==> src/rtl/ps2_rx_fifo.sv <==
// PS/2 keyboard receiver: 2FF sync + clock filter, frame FSM with timeout, E0/F0 decoder, FWFT event FIFO (macro PS2_PARITY_CHECK_EN).
// Latency: ev_valid 3 clk after the stop-bit fall_edge; no PS/2 backpressure, a write into a full FIFO is dropped with an overflow pulse.
module ps2_rx_fifo #(
  parameter int FILTER_LEN      = 8,
  parameter int TIMEOUT_CYC     = 200000,
  parameter int FIFO_DEPTH      = 8,
  parameter int SUPPRESS_REPEAT = 1
) (
  input  logic                          clk,
  input  logic                          rstn,
  input  logic                          ps2_clk,
  input  logic                          ps2_data,
  input  logic                          rd_en,
  output logic                          ev_valid,
  output logic [7:0]                    ev_code,
  output logic                          ev_ext,
  output logic                          ev_break,
  output logic [$clog2(FIFO_DEPTH):0]   fifo_count,
  output logic                          overflow,
  output logic                          frame_err
);

  localparam int AW = $clog2(FIFO_DEPTH);
  localparam int FW = (FILTER_LEN > 2) ? $clog2(FILTER_LEN) : 1;
  localparam int TW = $clog2(TIMEOUT_CYC);

  localparam logic [1:0] S_IDLE   = 2'd0;
  localparam logic [1:0] S_DATA   = 2'd1;
  localparam logic [1:0] S_PARITY = 2'd2;
  localparam logic [1:0] S_STOP   = 2'd3;

  typedef struct packed {
    logic       ext;
    logic       brk;
    logic [7:0] code;
  } ev_t;

  logic [1:0]    r_clk_sync;
  logic [1:0]    r_dat_sync;
  logic          r_clk_filt;
  logic [FW-1:0] r_flt_cnt;
  logic          r_fall;
  logic          w_clk_s;
  logic          w_dat_s;

  assign w_clk_s = r_clk_sync[1];
  assign w_dat_s = r_dat_sync[1];

  // Idle PS/2 lines are high, so the synchronizers reset to 1.
  always_ff @(posedge clk or negedge rstn) begin
    if (!rstn) begin
      r_clk_sync <= 2'b11;
      r_dat_sync <= 2'b11;
    end else begin
      r_clk_sync <= {r_clk_sync[0], ps2_clk};
      r_dat_sync <= {r_dat_sync[0], ps2_data};
    end
  end

  always_ff @(posedge clk or negedge rstn) begin
    if (!rstn) begin
      r_clk_filt <= 1'b1;
      r_flt_cnt  <= '0;
      r_fall     <= 1'b0;
    end else begin
      r_fall <= 1'b0;
      if (w_clk_s == r_clk_filt) begin
        r_flt_cnt <= '0;
      end else if (r_flt_cnt == FW'(FILTER_LEN - 1)) begin
        r_clk_filt <= w_clk_s;
        r_flt_cnt  <= '0;
        r_fall     <= r_clk_filt;
      end else begin
        r_flt_cnt <= r_flt_cnt + 1'b1;
      end
    end
  end

  logic [1:0]    r_state;
  logic [2:0]    r_bit_idx;
  logic [7:0]    r_shift;
  logic [TW-1:0] r_to_cnt;
  logic          r_byte_vld;
  logic          w_frame_ok;

`ifdef PS2_PARITY_CHECK_EN
  logic          r_par;
  assign w_frame_ok = w_dat_s & (^{r_shift, r_par});
`else
  assign w_frame_ok = w_dat_s;
`endif

  always_ff @(posedge clk or negedge rstn) begin
    if (!rstn) begin
      r_state    <= S_IDLE;
      r_bit_idx  <= '0;
      r_shift    <= '0;
      r_to_cnt   <= '0;
      r_byte_vld <= 1'b0;
      frame_err  <= 1'b0;
`ifdef PS2_PARITY_CHECK_EN
      r_par      <= 1'b0;
`endif
    end else begin
      r_byte_vld <= 1'b0;
      frame_err  <= 1'b0;
      if (r_fall) begin
        r_to_cnt <= '0;
        case (r_state)
          S_IDLE: begin
            if (!w_dat_s) begin
              r_state   <= S_DATA;
              r_bit_idx <= '0;
            end
          end
          S_DATA: begin
            r_shift <= {w_dat_s, r_shift[7:1]};
            if (r_bit_idx == 3'd7) r_state <= S_PARITY;
            else                   r_bit_idx <= r_bit_idx + 1'b1;
          end
          S_PARITY: begin
`ifdef PS2_PARITY_CHECK_EN
            r_par <= w_dat_s;
`endif
            r_state <= S_STOP;
          end
          default: begin
            r_byte_vld <= w_frame_ok;
            frame_err  <= ~w_frame_ok;
            r_state    <= S_IDLE;
          end
        endcase
      end else if (r_state != S_IDLE) begin
        // A keyboard that stops clocking mid-frame must not wedge the FSM.
        if (r_to_cnt == TW'(TIMEOUT_CYC - 1)) begin
          r_state   <= S_IDLE;
          frame_err <= 1'b1;
          r_to_cnt  <= '0;
        end else begin
          r_to_cnt <= r_to_cnt + 1'b1;
        end
      end
    end
  end

  logic       r_ext_f;
  logic       r_brk_f;
  logic       r_last_vld;
  logic [8:0] r_last;
  logic       r_wr_vld;
  ev_t        r_wr_ev;
  logic       w_last_hit;
  logic       w_drop;

  assign w_last_hit = r_last_vld && (r_last == {r_ext_f, r_shift});
  assign w_drop     = (SUPPRESS_REPEAT != 0) && !r_brk_f && w_last_hit;

  always_ff @(posedge clk or negedge rstn) begin
    if (!rstn) begin
      r_ext_f    <= 1'b0;
      r_brk_f    <= 1'b0;
      r_last_vld <= 1'b0;
      r_last     <= '0;
      r_wr_vld   <= 1'b0;
      r_wr_ev    <= '0;
    end else begin
      r_wr_vld <= 1'b0;
      if (frame_err) begin
        r_ext_f <= 1'b0;
        r_brk_f <= 1'b0;
      end else if (r_byte_vld) begin
        if (r_shift == 8'hE0) begin
          r_ext_f <= 1'b1;
        end else if (r_shift == 8'hF0) begin
          r_brk_f <= 1'b1;
        end else begin
          r_ext_f  <= 1'b0;
          r_brk_f  <= 1'b0;
          r_wr_ev  <= {r_ext_f, r_brk_f, r_shift};
          r_wr_vld <= ~w_drop;
          if (SUPPRESS_REPEAT != 0) begin
            if (!r_brk_f) begin
              r_last_vld <= 1'b1;
              r_last     <= {r_ext_f, r_shift};
            end else if (w_last_hit) begin
              r_last_vld <= 1'b0;
            end
          end
        end
      end
    end
  end

  ev_t           r_mem [FIFO_DEPTH];
  logic [AW-1:0] r_wr_ptr;
  logic [AW-1:0] r_rd_ptr;
  logic          w_full;
  logic          w_pop;
  logic          w_push;
  ev_t           w_head;

  assign w_full   = (fifo_count == (AW + 1)'(FIFO_DEPTH));
  assign w_pop    = rd_en && ev_valid;
  // A pop in the same cycle frees the slot, so a full FIFO still accepts.
  assign w_push   = r_wr_vld && (!w_full || w_pop);
  assign ev_valid = (fifo_count != '0);
  assign w_head   = r_mem[r_rd_ptr];
  assign ev_code  = ev_valid ? w_head.code : 8'h00;
  assign ev_ext   = ev_valid & w_head.ext;
  assign ev_break = ev_valid & w_head.brk;

  always_ff @(posedge clk or negedge rstn) begin
    if (!rstn) begin
      for (int i = 0; i < FIFO_DEPTH; i++) r_mem[i] <= '0;
      r_wr_ptr   <= '0;
      r_rd_ptr   <= '0;
      fifo_count <= '0;
      overflow   <= 1'b0;
    end else begin
      overflow <= r_wr_vld && w_full && !w_pop;
      if (w_push) begin
        r_mem[r_wr_ptr] <= r_wr_ev;
        r_wr_ptr        <= r_wr_ptr + 1'b1;
      end
      if (w_pop) r_rd_ptr <= r_rd_ptr + 1'b1;
      case ({w_push, w_pop})
        2'b10:   fifo_count <= fifo_count + 1'b1;
        2'b01:   fifo_count <= fifo_count - 1'b1;
        default: fifo_count <= fifo_count;
      endcase
    end
  end

endmodule

==> config.mk <==
export PLATFORM = ihp-sg13g2
export DESIGN_NAME = ps2_rx_fifo
export DESIGN_NICKNAME = d
export VERILOG_FILES = /design/src/rtl/ps2_rx_fifo.sv
export SDC_FILE = /design/constraint.sdc
export NUM_CORES = 1
export LEC_CHECK = 0
export ABC_AREA = 0
export CAP_MARGIN = 20
export CORE_MARGIN = 20
export CORE_UTILIZATION = 60
export DETAILED_ROUTE_END_ITERATION = 10
export DONT_BUFFER_PORTS = 1
export PLACE_DENSITY = 0.83
export SYNTH_ARGS = -nofsm -noshare
export SYNTH_HDL_FRONTEND = slang
export SYNTH_SLANG_ARGS = --single-unit
==> constraint.sdc <==
create_clock -name clk -period 1.3 [get_ports clk]
set_clock_uncertainty 0.1 [all_clocks]
set_input_delay 0.13 -clock clk [delete_from_list [all_inputs] [get_ports clk]]
set_output_delay 0.13 -clock clk [all_outputs]
set_load 0.005 [all_outputs]
# Word-level counts from Yosys, hierarchy flattened

Cells that the tools add are included.

Reductions and logical operators: 29
$lt $le $gt $ge: 3
Eq/ne operators: 19
Multiplexer cells: 44
Bitwise gates (word level): 11
Add/subtract/negate cells: 7

Operator list:

| kind                                           | number |
|---|---|
| bitwise mux 80 bit                             | 1 |
| 2-to-1 mux 18 bit                              | 3 |
| binary-select mux 10 bit (select 3 bit)        | 1 |
| demux 10 bit (select 3 bit)                    | 1 |
| 2-to-1 mux 10 bit                              | 3 |
| 2-to-1 mux 1 bit                               | 22 |
| adder 18 x 1 -> 18 bit (second input constant) | 1 |
| equality test 18 bit (second input constant)   | 1 |
| equality test 8 bit (second input constant)    | 2 |
| adder 3 x 1 -> 3 bit (second input constant)   | 4 |
| 2-to-1 mux 3 bit                               | 4 |
| AND reduction 4 bit                            | 3 |
| nonzero test 2 bit                             | 6 |
| 2-to-1 mux 2 bit                               | 5 |
| AND reduction 5 bit                            | 2 |
| equality test 9 bit                            | 1 |
| != test 3 bit (second input constant)          | 3 |
| >= comparator 4 bit (second input constant)    | 2 |
| 2-to-1 mux 8 bit                               | 1 |
| inverter 3 -> 4 bit                            | 2 |
| case mux 4 bit (2 select lines)                | 1 |
| AND reduction 2 bit                            | 4 |
| logical AND 1 bit                              | 7 |
| inverter 1 bit                                 | 7 |
| other kinds (18)                               | 26 |

Output and inout port bits: 17
Logic and storage cells: 160
Flip-flop bits (word level): 156

# Logic depth before layout (Yosys ltp)

Gate-level depths: netlist of run 1.

Depth after elaboration: 8
Gate-level depth with buffers: 8

# Least setup slack after synthesis of run 1

OpenSTA, ideal clock, no wires.

Path kind: reg2reg
Start: register fifo_count[1]
End: register r_mem[44] (netlist bit)
Required time: 1078 ps
Library setup time: 122 ps
Stages on the path, launching flop included: 8
Arrival: 983 ps
Path slack: 95 ps
Path buffers: 2
Period minus slack after synthesis: 1205 ps
Cell sequence: dfrbpq_1 -> buf_2 -> nor3_2 -> and2_1 -> a21oi_2 -> and4_1 -> buf_4 -> mux2_1

Word-level cells in the longest chain between the ends: 4

Ends and longest elaborated chain:

| element                                                          | RTL line | source |
|---|---|---|
| from (decl)                                                      | 18       | `output logic [$clog2(FIFO_DEPTH):0] fifo_count,` |
| from (signal assigned)                                           | 227      | `2'b10: fifo_count <= fifo_count + 1'b1;` |
| from (signal assigned)                                           | 228      | `2'b01: fifo_count <= fifo_count - 1'b1;` |
| from (signal assigned)                                           | 229      | `default: fifo_count <= fifo_count;` |
| equality test 4 bit / nonzero test 4 bit (equally long branches) | 202, 206 |  |
| logical NOT 1 bit / logical AND 1 bit (equally long branches)    | 205, 203 |  |
| logical OR 1 bit *                                               | 205      | `assign w_push = r_wr_vld && (!w_full \|\| w_pop);` |
| logical AND 1 bit *                                              | 205      |  |
| to (signal, indexed assignment)                                  | 222      | `r_mem[r_wr_ptr] <= r_wr_ev;` |
| to (decl)                                                        | 194      | `ev_t r_mem [FIFO_DEPTH];` |

Every way passes the cells marked *; elsewhere a longest branch is shown, timed or not.
A chain may end at the register's enable or synchronous reset.

# Worst setup path after layout of run 1

Start: register r_rd_ptr[0]
End: output ev_code[5]

Word-level cells in the longest chain between the ends: 5

Ends and longest elaborated chain:

| element                                              | RTL line | source |
|---|---|---|
| from (decl)                                          | 196      | `logic [AW-1:0] r_rd_ptr;` |
| from (signal assigned)                               | 225      | `if (w_pop) r_rd_ptr <= r_rd_ptr + 1'b1;` |
| inverter 3 -> 4 bit (not written as such)            | 207      | `assign w_head = r_mem[r_rd_ptr];` |
| binary-select mux 10 bit (select 3 bit)              | 207      |  |
| 2-to-1 mux 10 bit (not written as such) (2 in a row) | 207      |  |
| 2-to-1 mux 8 bit                                     | 208      | `assign ev_code = ev_valid ? w_head.code : 8'h00;` |
| to (decl)                                            | 15       | `output logic [7:0] ev_code,` |

Every way passes these cells. The select of a mux whose other input is x is not followed.

==> results of run 1 <==
## registers in the layout, indices dropped and copies added, names as in the netlist, 2 cells and up
name,count
r_flt_cnt,3
r_rd_ptr,3
r_mem,80
fifo_count,4
r_wr_ptr,3
r_shift,8
r_clk_sync,2
r_dat_sync,2
r_to_cnt,18
r_state,2
r_wr_ev,10
r_last,9
r_bit_idx,3
## final cells by class
| class | instances | area, um2 |
|---|---|---|
| fillers | 794 | 5870 |
| repair buffers | 91 | 1020 |
| flip-flops and latches | 156 | 7650 |
| clock inverters | 4 | 21.8 |
| multi-input cells | 364 | 5190 |
| clock buffers | 49 | 1500 |
| inverters | 23 | 125 |
## power groups by stage
stage	sequential [mW]	clock, mW	combinational, mW
detailed placement	6.73	0	0.146
finish	6.68	5.26	0.163
floorplan	6.72	0	0.143
CTS	6.68	5.28	0.158
global placement	6.73	0	0.137
global route	6.69	5.51	0.190
## timing repair
action,CTS,global route
gates resized for setup,28,19
endpoints found under the setup margin,52,92
hold endpoints to repair,143,90
setup buffers,5,13
pin swaps,9,17
## worst paths after layout
path | slack (ns) | depth (start not counted) | startpoint | to
max in group asynchronous | 1.12 | 0 | rstn | r_mem[4]
setup / recovery | -0.11 | 5 | r_rd_ptr[0] | ev_code[5]
min in group clk | 0.07 | 2 | ps2_data | r_dat_sync[0]
setup reg to reg | 0.01 | 8 | fifo_count[0] | r_mem[65]
hold reg to reg | 0.09 | 0 | r_dat_sync[0] | r_dat_sync[1]
hold / removal | -0.21 | 0 | rstn | r_flt_cnt[0]
## cell families after synthesis
logic type,Yosys count,share of synthesized area (%)
XOR/XNOR,30,3.25
AND/OR/NAND/NOR,148,10.3
AO/OA/AOI/OAI,59,4.21
flip-flops,156,57.1
buffers and inverters,78,4.94
multiplexers,127,20.2
## cells in the mapped netlist
library cell       n  area, um2
sg13g2_dfrbpq_1  156       7640
sg13g2_mux2_1    107       1940
sg13g2_nand2_1    31        225
sg13g2_buf_1      29        210
sg13g2_a21oi_1    28        254
sg13g2_nor2_1     27        196
sg13g2_inv_1      23        125
sg13g2_o21ai_1    22        200
sg13g2_mux4_1     20        762
sg13g2_xnor2_1    19        276
sg13g2_buf_2      16        145
sg13g2_nand2b_1   16        145
sg13g2_nand3_1    15        136
sg13g2_nand4_1    13        142
sg13g2_xor2_1     11        160
sg13g2_nor2b_1     8       72.6
sg13g2_nor3_1      8       72.6
sg13g2_buf_4       6       87.1
sg13g2_a22oi_1     5       54.2
sg13g2_nor4_1      5       54.4
sg13g2_buf_8       4       94.3
sg13g2_nor4_2      4       87.1
sg13g2_and2_1      3       27.2
sg13g2_and4_1      3       43.5
sg13g2_nand3b_1    3       38.1
sg13g2_or2_1       3       27.2
sg13g2_or4_1       3       43.5
sg13g2_a221oi_1    2       29.0
sg13g2_and3_1      2       25.4
sg13g2_nand2_2     2       21.8
sg13g2_a21o_1      1       12.7
sg13g2_a21oi_2     1       14.5
sg13g2_and3_2      1       12.7
sg13g2_nor3_2      1       16.3
## layer usage
| metal | wire [um] | track usage, % | vias to the layer above |
|---|---|---|---|
| Metal2 | 11900 | 20.0 | 2205 |
| Metal3 | 8390 | 11.4 | 72 |
| Metal1 | - | - | 2417 |
| Metal4 | 260 | 0 | 0 |
| Metal5 | 0 | 0 | - |
## through the flow
| step | area, um2 | power (mW) | setup slack [ns] | hold WS [ns] |
|---|---|---|---|---|
| 2_1_floorplan | 13400 | 6.87 | 0.0949 | 0.0808 |
| 6_report | 15500 | 12.1 | -0.106 | -0.214 |
| 3_3_place_gp | 13600 | 6.87 | 0.0295 | 0.0836 |
| 3_5_place_dp | 13600 | 6.88 | 0.00131 | 0.0835 |
| 5_1_grt | 15500 | 12.4 | -0.179 | -0.170 |
| 4_1_cts | 15300 | 12.1 | -0.128 | -0.151 |
## layout by cell type (no fill, tap or decap), types with 18 or more instances in the layout
cell type	instances
sg13g2_a21oi_1	18
sg13g2_buf_1	54
sg13g2_buf_16	18
sg13g2_buf_8	45
sg13g2_dfrbpq_1	150
sg13g2_inv_1	27
sg13g2_mux2_1	107
sg13g2_mux4_1	20
sg13g2_nand2_1	24
sg13g2_nor2_1	27
sg13g2_o21ai_1	22
sg13g2_xnor2_1	19
==> results.md, run 1 <==
- Result of the run: finished with violations
- Violations in the final reports: hold timing, fanout limit, setup timing
- Clock share of power: 43.4%
- Total global routing overflow: 0
- Worst hold slack: -0.214 ns
- Post-synth design cell area: 13,400 um2
- Final worst setup slack: -0.106 ns
- Initial DRC count: between 200 and 300
- Number of global-route vias before repair: 4,847
- # Taps: 0
- ANT cells: 0
- Max IR drop VDD: slightly below 6 mV
- Register share of total power: 55.2%
- Cell-by-cell listing of the critical path: buf_2 > buf_8 > mux4_1 > nand2b_1 > a21oi_2
- Kind of cell adding the most delay to the critical path: flip-flops
- Sort of element at the start of the critical path: flip-flop
- Leakage: approximately 500 nW
- Maximum fanout along the worst path: 6
- Final nets: 690
- Power density over the cells: between 700 and 800 nW/um2
- Final design utilization: 72.6%
- Floorplan row count: 38
- Initial antenna violation count: 0
- Sequential area share after synthesis: 57.1%
- Num CTS Buffers: 49
- Number of nets in the synthesized netlist: around 600
- DRT antenna net count: 0
- Accumulated negative setup slack: -0.878 ns
- Max_slew headroom: between 80% and 90%
- Yosys warns: 1
- Pin count of the biggest net entering global routing: between 150 and 200
- Endpoint class of the critical path: output pin
- Fraction of layout instances using a drive strength above 1: 17.2%
- Die width: 189 um
- Combinational group share of total power: between 1 and 1.5%
- Critical path type: flip-flop to output pin
- First drt pass iteration count: 4
- Die footprint: 35,900 um2
- Required arrival time at the worst endpoint: 1.07 ns
- RD Place Congestion: approximately 0.47
- Cell internal pwr: 10.4 mW
- Achievable frequency: 711 MHz
- Cell with the largest stage delay on the worst path: sg13g2_dfrbpq_2
- Setup repair after global routing missed its margin: true
- Slowest Stage Delay on Critical Path: 0.29 ns
- Final non-filler cell total: 687
- Starting density of the core: between 60% and 70%
- Cells after Synth: 598
- Setup-violating endpoint count in the final report: 10
- Average vias per placed instance: between 6 and 7
- Placed cell count: slightly above 600
- Synthesis-to-layout area growth: 15.8%
- Post-cts hold buffer count: 3
- Switching power: 1.75 mW
- Number of buffers and inverters on the critical path: 2
- Skew-Pair Late Insertion Delay: about 0.36 ns
- Port bufs: 0
- Number of distinct library cell variants in the gate-level netlist after synthesis: 34
- Number of vias in the routed layout: 4,694
- Final WL: 20,600 um
- Maxcap violations: 0
- Clock transition at the registers of the reported paths: 0.03 ns
- Core region area: 21,400 um2
- Part of the cycle the worst path needs: 108%
- Count of state elements after synthesis: between 150 and 200
- Root buffer selected by CTS: sg13g2_buf_8
- Die height: 189 um
- Total GRT Usage: 7.62%
- Remaining design rule violation count: 0
- Arrival time reported for the critical path endpoint: 1.18 ns
- Wire length of the first global-routing pass: 32,200 um
- Placed wire-length estimate: 12,900 um
- Maximum buffer depth of the clock tree: 3
- Syn Area/Cell: 22.4 um2
- Fraction of power spent switching nets: 14.5%
- Pins over their fanout limit: 1
- Hold Crit Class: input pin to async pin
- Number of sinks on the clock net: between 150 and 200
- Crit path time final: 1.41 ns
- Max H-tree Level: 5
- Average routed wire per standard cell: 29.9 um
- # IOs: 22
- Transition time at the pin with the least slew margin: 0.276 ns
- Final-report max-slew violation count: 0
- CTS tree: done
- Final Hold Fails: around 160
Power figures use the tool's default switching activity.
==> inputs of run 2 (changes only) <==
--- a/config.mk
+++ b/config.mk
@@ -7,11 +7,14 @@
 export LEC_CHECK = 0
 export ABC_AREA = 0
 export CAP_MARGIN = 20
+export CELL_PAD_IN_SITES_DETAIL_PLACEMENT = 0
+export CELL_PAD_IN_SITES_GLOBAL_PLACEMENT = 1
 export CORE_MARGIN = 20
-export CORE_UTILIZATION = 60
+export CORE_UTILIZATION = 53
+export CTS_CLUSTER_DIAMETER = 150
 export DETAILED_ROUTE_END_ITERATION = 10
 export DONT_BUFFER_PORTS = 1
-export PLACE_DENSITY = 0.83
+export PLACE_DENSITY = 0.85
 export SYNTH_ARGS = -nofsm -noshare
 export SYNTH_HDL_FRONTEND = slang
 export SYNTH_SLANG_ARGS = --single-unit
==> results.md, run 2 (synthesized netlist as in run 1, its figures left out) <==
- Capture point of the worst reg-to-reg path: r_mem[35]
- Wire length the detailed router placed on Metal2: 11,400 um
- Wire length of the first global-routing pass: approximately 32,000 um
- Port bufs: 0
- Max H-tree Level: 5
- First element of the critical path: r_rd_ptr[0]
- Starting density of the core: 54.6%
- Setup-violating endpoint count in the final report: 18
- Number of sinks on the clock net: 156
- Max_slew headroom: 72.2%
- Total GRT Usage: under 10%
- Final-report max-slew violation count: 0
- Die height: slightly below 200 um
- Final Hold Fails: 130
- # IOs: 22
- Worst reg-to-reg path cell count: 8
- Top Metal Used: Metal4
- Num CTS Buffers: 49
- Critical Path End: ev_code[6]
- Achievable frequency: 732 MHz
- Remaining design rule violation count: 0
- Core region area: 24,500 um2
- CTS tree: done
- Slack of the worst reg-to-reg path: 0 ns
- Die footprint: 39,600 um2
- Floorplan row count: slightly above 40
- Cell-by-cell listing of the critical path: buf_8 > mux4_1 > nand2_2 > a21oi_2
- Initial antenna violation count: 0
- Slowest Stage Delay on Critical Path: 0.26 ns
- Synthesis-to-layout area growth: 16.3%
- Arrival time reported for the critical path endpoint: roughly 1.1 ns
- Pin count of the biggest net entering global routing: 157
- Hold Crit Class: input pin to async pin
- Kind of cell adding the most delay to the critical path: flip-flops
- Endpoint class of the critical path: output pin
- Number of vias in the routed layout: 4,722
- Skew-Pair Late Insertion Delay: 0.37 ns
- Violations in the final reports: hold timing, fanout limit, setup timing
- Total power consumption of the routed design: 12.1 mW
- Wire length on Metal4: 247 um
- Most frequent standard cell in the layout excluding fill and tap cells: sg13g2_dfrbpq_1
- Result of the run: finished with violations
- Placed cell count: 615
- Fraction of layout instances using a drive strength above 1: 16.7%
- Root buffer selected by CTS: sg13g2_buf_8
- Number of flip-flops in the largest register: 80
- Power density over the cells: 778 nW/um2
- Register name with the most flops: r_mem
- Number of global-route vias before repair: between 4,000 and 5,000
- Final WL: 20,100 um
- Crit path time final: 1.37 ns
- Launching point of the worst reg2reg path: fifo_count[0]
- Required arrival time at the worst endpoint: 1.07 ns
- Final nets: 704
- # Taps: 0
- Setup repair after global routing missed its margin: true
- Critical path type: flip-flop to output pin
- Max IR drop VDD: 6.71 mV
- Pins over their fanout limit: 2
- Average vias per placed instance: 6.74
- Placed wire-length estimate: approximately 13,000 um
- Clock transition at the registers of the reported paths: 0.02 ns
- First drt pass iteration count: 4
- Stages on worst setup path: 4
- Worst hold slack: -0.207 ns
- Final non-filler cell total: between 700 and 800
- DRT antenna net count: 0
- Number of buffers and inverters on the critical path: 1
- ANT cells: 0
- Largest registers in the final layout: r_mem x80, r_to_cnt x18, r_wr_ev x10
- Wire length on Metal3: 8490 um
- Leakage: 684 nW
- Transition time at the pin with the least slew margin: 0.697 ns
- Commonest cells after routing, fill and taps aside: sg13g2_dfrbpq_1 (152), sg13g2_mux2_1 (107), sg13g2_buf_1 (72)
- Total global routing overflow: 0
- Maxcap violations: 0
- RD Place Congestion: 0.464
- Sort of element at the start of the critical path: flip-flop
- Initial DRC count: 218
- Maximum fanout along the worst path: 6
- Die width: 199 um
- Final worst setup slack: -0.0659 ns
- Average routed wire per standard cell: approximately 29 um
- Maximum buffer depth of the clock tree: 3
- Cell with the largest stage delay on the worst path: sg13g2_dfrbpq_2
- Part of the cycle the worst path needs: 105%
-- run 2: worst min-delay path by stage --
stage	depth (start not counted)	slack, ns	endpoint	from
after detailed placement	1	0.08	r_clk_sync[0]	ps2_clk
after CTS	0	-0.15	r_clk_sync[0]	rstn
after floorplan	1	0.08	r_clk_sync[0]	ps2_clk
after global placement	1	0.08	r_clk_sync[0]	ps2_clk
final	0	-0.21	r_last[4]	rstn
after global routing	0	-0.13	r_last[4]	rstn
-- run 2: layout make-up --
class | count | area (um2)
clock buffers | 49 | 1500
fillers | 1091 | 8980
repair buffers | 105 | 1050
inverters | 23 | 125
flip-flops and latches | 156 | 7650
clock inverters | 4 | 21.8
multi-input cells | 364 | 5220
-- run 2: through the flow --
stage	utilization, %	TNS [ns]	area [um2]	setup WS, ns
after floorplan	-	0	13400	0.0949
after global placement	55.0	0	13500	0.0106
after detailed placement	55.0	-0.0666	13500	-0.0235
after CTS	62.0	-1.23	15200	-0.131
after global routing	63.4	-4.03	15600	-0.136
final	63.4	-0.497	15600	-0.0659
-- run 2: timing repair --
item / in CTS / in global routing
pin swaps: 6 / 21
setup buffers: 1 / 27
gates resized for setup: 28 / 27
endpoints found under the setup margin: 39 / 98
hold buffers: 3 / 1
hold endpoints to repair: 169 / 26
-- run 2: per-layer routing --
metal,vias to the layer above,track usage (%)
Metal5,-,0
Metal4,0,0
Metal3,68,10.6
Metal2,2209,17.8
Metal1,2445,-
-- run 2: power by group --
part           total (mW)  internal, mW  switching (mW)
clock                5.24          3.65            1.59
combinational       0.183        0.0792           0.104
sequential           6.69          6.63          0.0567
total                12.1          10.4            1.75
==> inputs of run 3 (changes only) <==
--- a/config.mk
+++ b/config.mk
@@ -7,13 +7,14 @@
 export LEC_CHECK = 0
 export ABC_AREA = 0
 export CAP_MARGIN = 20
-export CELL_PAD_IN_SITES_DETAIL_PLACEMENT = 0
+export CELL_PAD_IN_SITES_DETAIL_PLACEMENT = 1
 export CELL_PAD_IN_SITES_GLOBAL_PLACEMENT = 1
 export CORE_MARGIN = 20
 export CORE_UTILIZATION = 53
 export CTS_CLUSTER_DIAMETER = 150
 export DETAILED_ROUTE_END_ITERATION = 10
 export DONT_BUFFER_PORTS = 1
+export HOLD_SLACK_MARGIN = 0.03
 export PLACE_DENSITY = 0.85
 export SYNTH_ARGS = -nofsm -noshare
 export SYNTH_HDL_FRONTEND = slang
==> results.md, run 3 (synthesized netlist as in run 1, its figures left out) <==
- Cell with the largest stage delay on the worst path: sg13g2_nand4_1
- Setup slack after placement: -0.0188 ns
- Maxcap violations: 0
- Num CTS Buffers: 49
- Cell-by-cell listing of the critical path: nor3_2 > buf_2 > and2_2 > a21oi_2 > buf_1 > nand4_1 > buf_4 > mux2_1
- First drt pass iteration count: 4
- Final Hold Fails: 126
- CTS tree: done
- Stages on worst setup path: 8
- Floorplan row count: 41
- Arrival time reported for the critical path endpoint: ~1.7 ns
- Capture point of the worst reg-to-reg path: r_mem[3]
- Port bufs: 0
- Setup repair after global routing missed its margin: true
- Critical path type: flip-flop to flip-flop
- Fraction of layout instances using a drive strength above 1: 18.9%
- Hold Crit Class: input pin to async pin
- # Taps: 0
- Initial antenna violation count: 0
- Worst hold slack: -0.204 ns
- Largest registers in the final layout: r_mem x80, r_to_cnt x18, r_wr_ev x10
- First element of the critical path: fifo_count[2]
- Slowest Stage Delay on Critical Path: 0.24 ns
- GRT Metal2 Usage: between 20% and 30%
- Setup-violating endpoint count in the final report: 93
- Worst reg-to-reg path cell count: 8
- Remaining design rule violation count: 0
- Skew-Pair Late Insertion Delay: 0.37 ns
- Most frequent standard cell in the layout excluding fill and tap cells: sg13g2_dfrbpq_1
- Initial DRC count: 430
- Starting density of the core: 54.6%
- Number of vias in the routed layout: 5,096
- Result of the run: finished with violations
- Clock transition at the registers of the reported paths: 0.03 ns
- Number of buffers and inverters on the critical path: 3
- Maximum buffer depth of the clock tree: 3
- Total GRT Usage: under 10%
- Accumulated negative setup slack: -7.11 ns
- Global routing Metal3 resource utilization: 11.6%
- Die footprint: 39,600 um2
- Sort of element at the start of the critical path: flip-flop
- Max_slew headroom: 68.0%
- Critical Path End: r_mem[3]
- ANT cells: 0
- Kind of cell adding the most delay to the critical path: simple AND/OR/NAND/NOR gates
- Endpoint class of the critical path: flip-flop
- RD Place Congestion: 0.464
- Part of the cycle the worst path needs: 116%
- Final-report max-slew violation count: 0
- Gr busiest metal: Metal2
- Crit path time final: around 1.5 ns
- Number of flip-flops in the largest register: 80
- Average vias per placed instance: 7.26
- Die width: 199 um
- Maximum fanout along the worst path: 8
- Die height: 199 um
- Max H-tree Level: 5
- Placed wire-length estimate: approximately 14,000 um
- Slack of the worst reg-to-reg path: -0.21 ns
- Final nets: 705
- Final WL: 26,800 um
- Required arrival time at the worst endpoint: 1.45 ns
- Average routed wire per standard cell: 38.2 um
- Max IR drop VDD: 4.76 mV
- Root buffer selected by CTS: sg13g2_buf_8
- Transition time at the pin with the least slew margin: between 0.8 and 0.9 ns
- Core region area: 24,500 um2
- Number of global-route vias before repair: 5,310
- DRT antenna net count: 0
- Synthesis-to-layout area growth: 17.1%
- Achievable frequency: 663 MHz
- Launching point of the worst reg2reg path: fifo_count[2]
- # IOs: 22
- Power density over the cells: 781 nW/um2
- Violations in the final reports: hold timing, fanout limit, setup timing
- Leakage: 604 nW
- Final worst setup slack: -0.208 ns
- Register name with the most flops: r_mem
- Pin count of the biggest net entering global routing: 157
- Metal4 usage: 0%
- Pins over their fanout limit: 2
- Wire length of the first global-routing pass: 38,500 um
- Number of sinks on the clock net: 156
- Commonest cells after routing, fill and taps aside: sg13g2_dfrbpq_1 (148), sg13g2_mux2_1 (107), sg13g2_buf_1 (64)
- Total global routing overflow: 0
==> run 3: cell types whose count changed in the layout (fill, tap and decap cells not counted), moves of 3 or more <==
| cell | previous run | this run |
|---|---|---|
| sg13g2_dfrbpq_2 | 4 | 8 |
| sg13g2_buf_1 | 72 | 64 |
| sg13g2_buf_8 | 45 | 48 |
| sg13g2_dfrbpq_1 | 152 | 148 |
| sg13g2_buf_2 | 12 | 17 |
==> run 3: final cells by class <==
type	count	area, um2
inverter	23	125
fill	1333	8860
sequential	156	7660
timing repair buffer	106	1160
clock buffer	49	1500
multi-input combinational	364	5220
clock inverter	4	21.8
==> run 3: timing repair <==
action                                 in CTS  in global routing
pin swaps                                  18                 23
setup endpoints to repair                  60                121
setup buffers                              13                 18
endpoints found under the hold margin     167                 30
hold buffers                                3                  1
gates resized for setup                    38                 34
==> run 3: worst min path at each step <==
stage,startpoint,endpoint,slack (ns),cells after the start
6_report,rstn,r_shift[7],-0.20,0
5_1_grt,rstn,r_shift[7],-0.07,0
4_1_cts,rstn,r_clk_sync[0],-0.15,0
3_5_place_dp,ps2_clk,r_clk_sync[0],0.08,1
3_3_place_gp,ps2_clk,r_clk_sync[0],0.08,1
2_1_floorplan,ps2_clk,r_clk_sync[0],0.08,1
==> run 3: through the flow <==
step	cells	total power, mW	utilization [%]	cell area (um2)
6_report	702	12.2	63.9	15700
5_1_grt	702	12.5	63.9	15700
4_1_cts	684	12.2	62.5	15300
3_5_place_dp	615	6.89	55.0	13500
3_3_place_gp	615	6.87	55.0	13500
2_1_floorplan	598	6.87	-	13400
==> run 3: metal layers <==
| metal | share of wire (%) | wire [um] | vias to the layer above |
|---|---|---|---|
| Metal1 | - | - | 2461 |
| Metal2 | 60 | 16200 | 2538 |
| Metal3 | 37 | 10000 | 97 |
| Metal4 | 2.3 | 630 | 0 |
| Metal5 | 0 | 0 | - |
==> run 3: where the power goes <==
| group | switching [mW] | internal [mW] |
|---|---|---|
| combinational | 0.111 | 0.0718 |
| clock | 1.72 | 3.66 |
| sequential | 0.0578 | 6.63 |
| total | 1.89 | 10.4 |
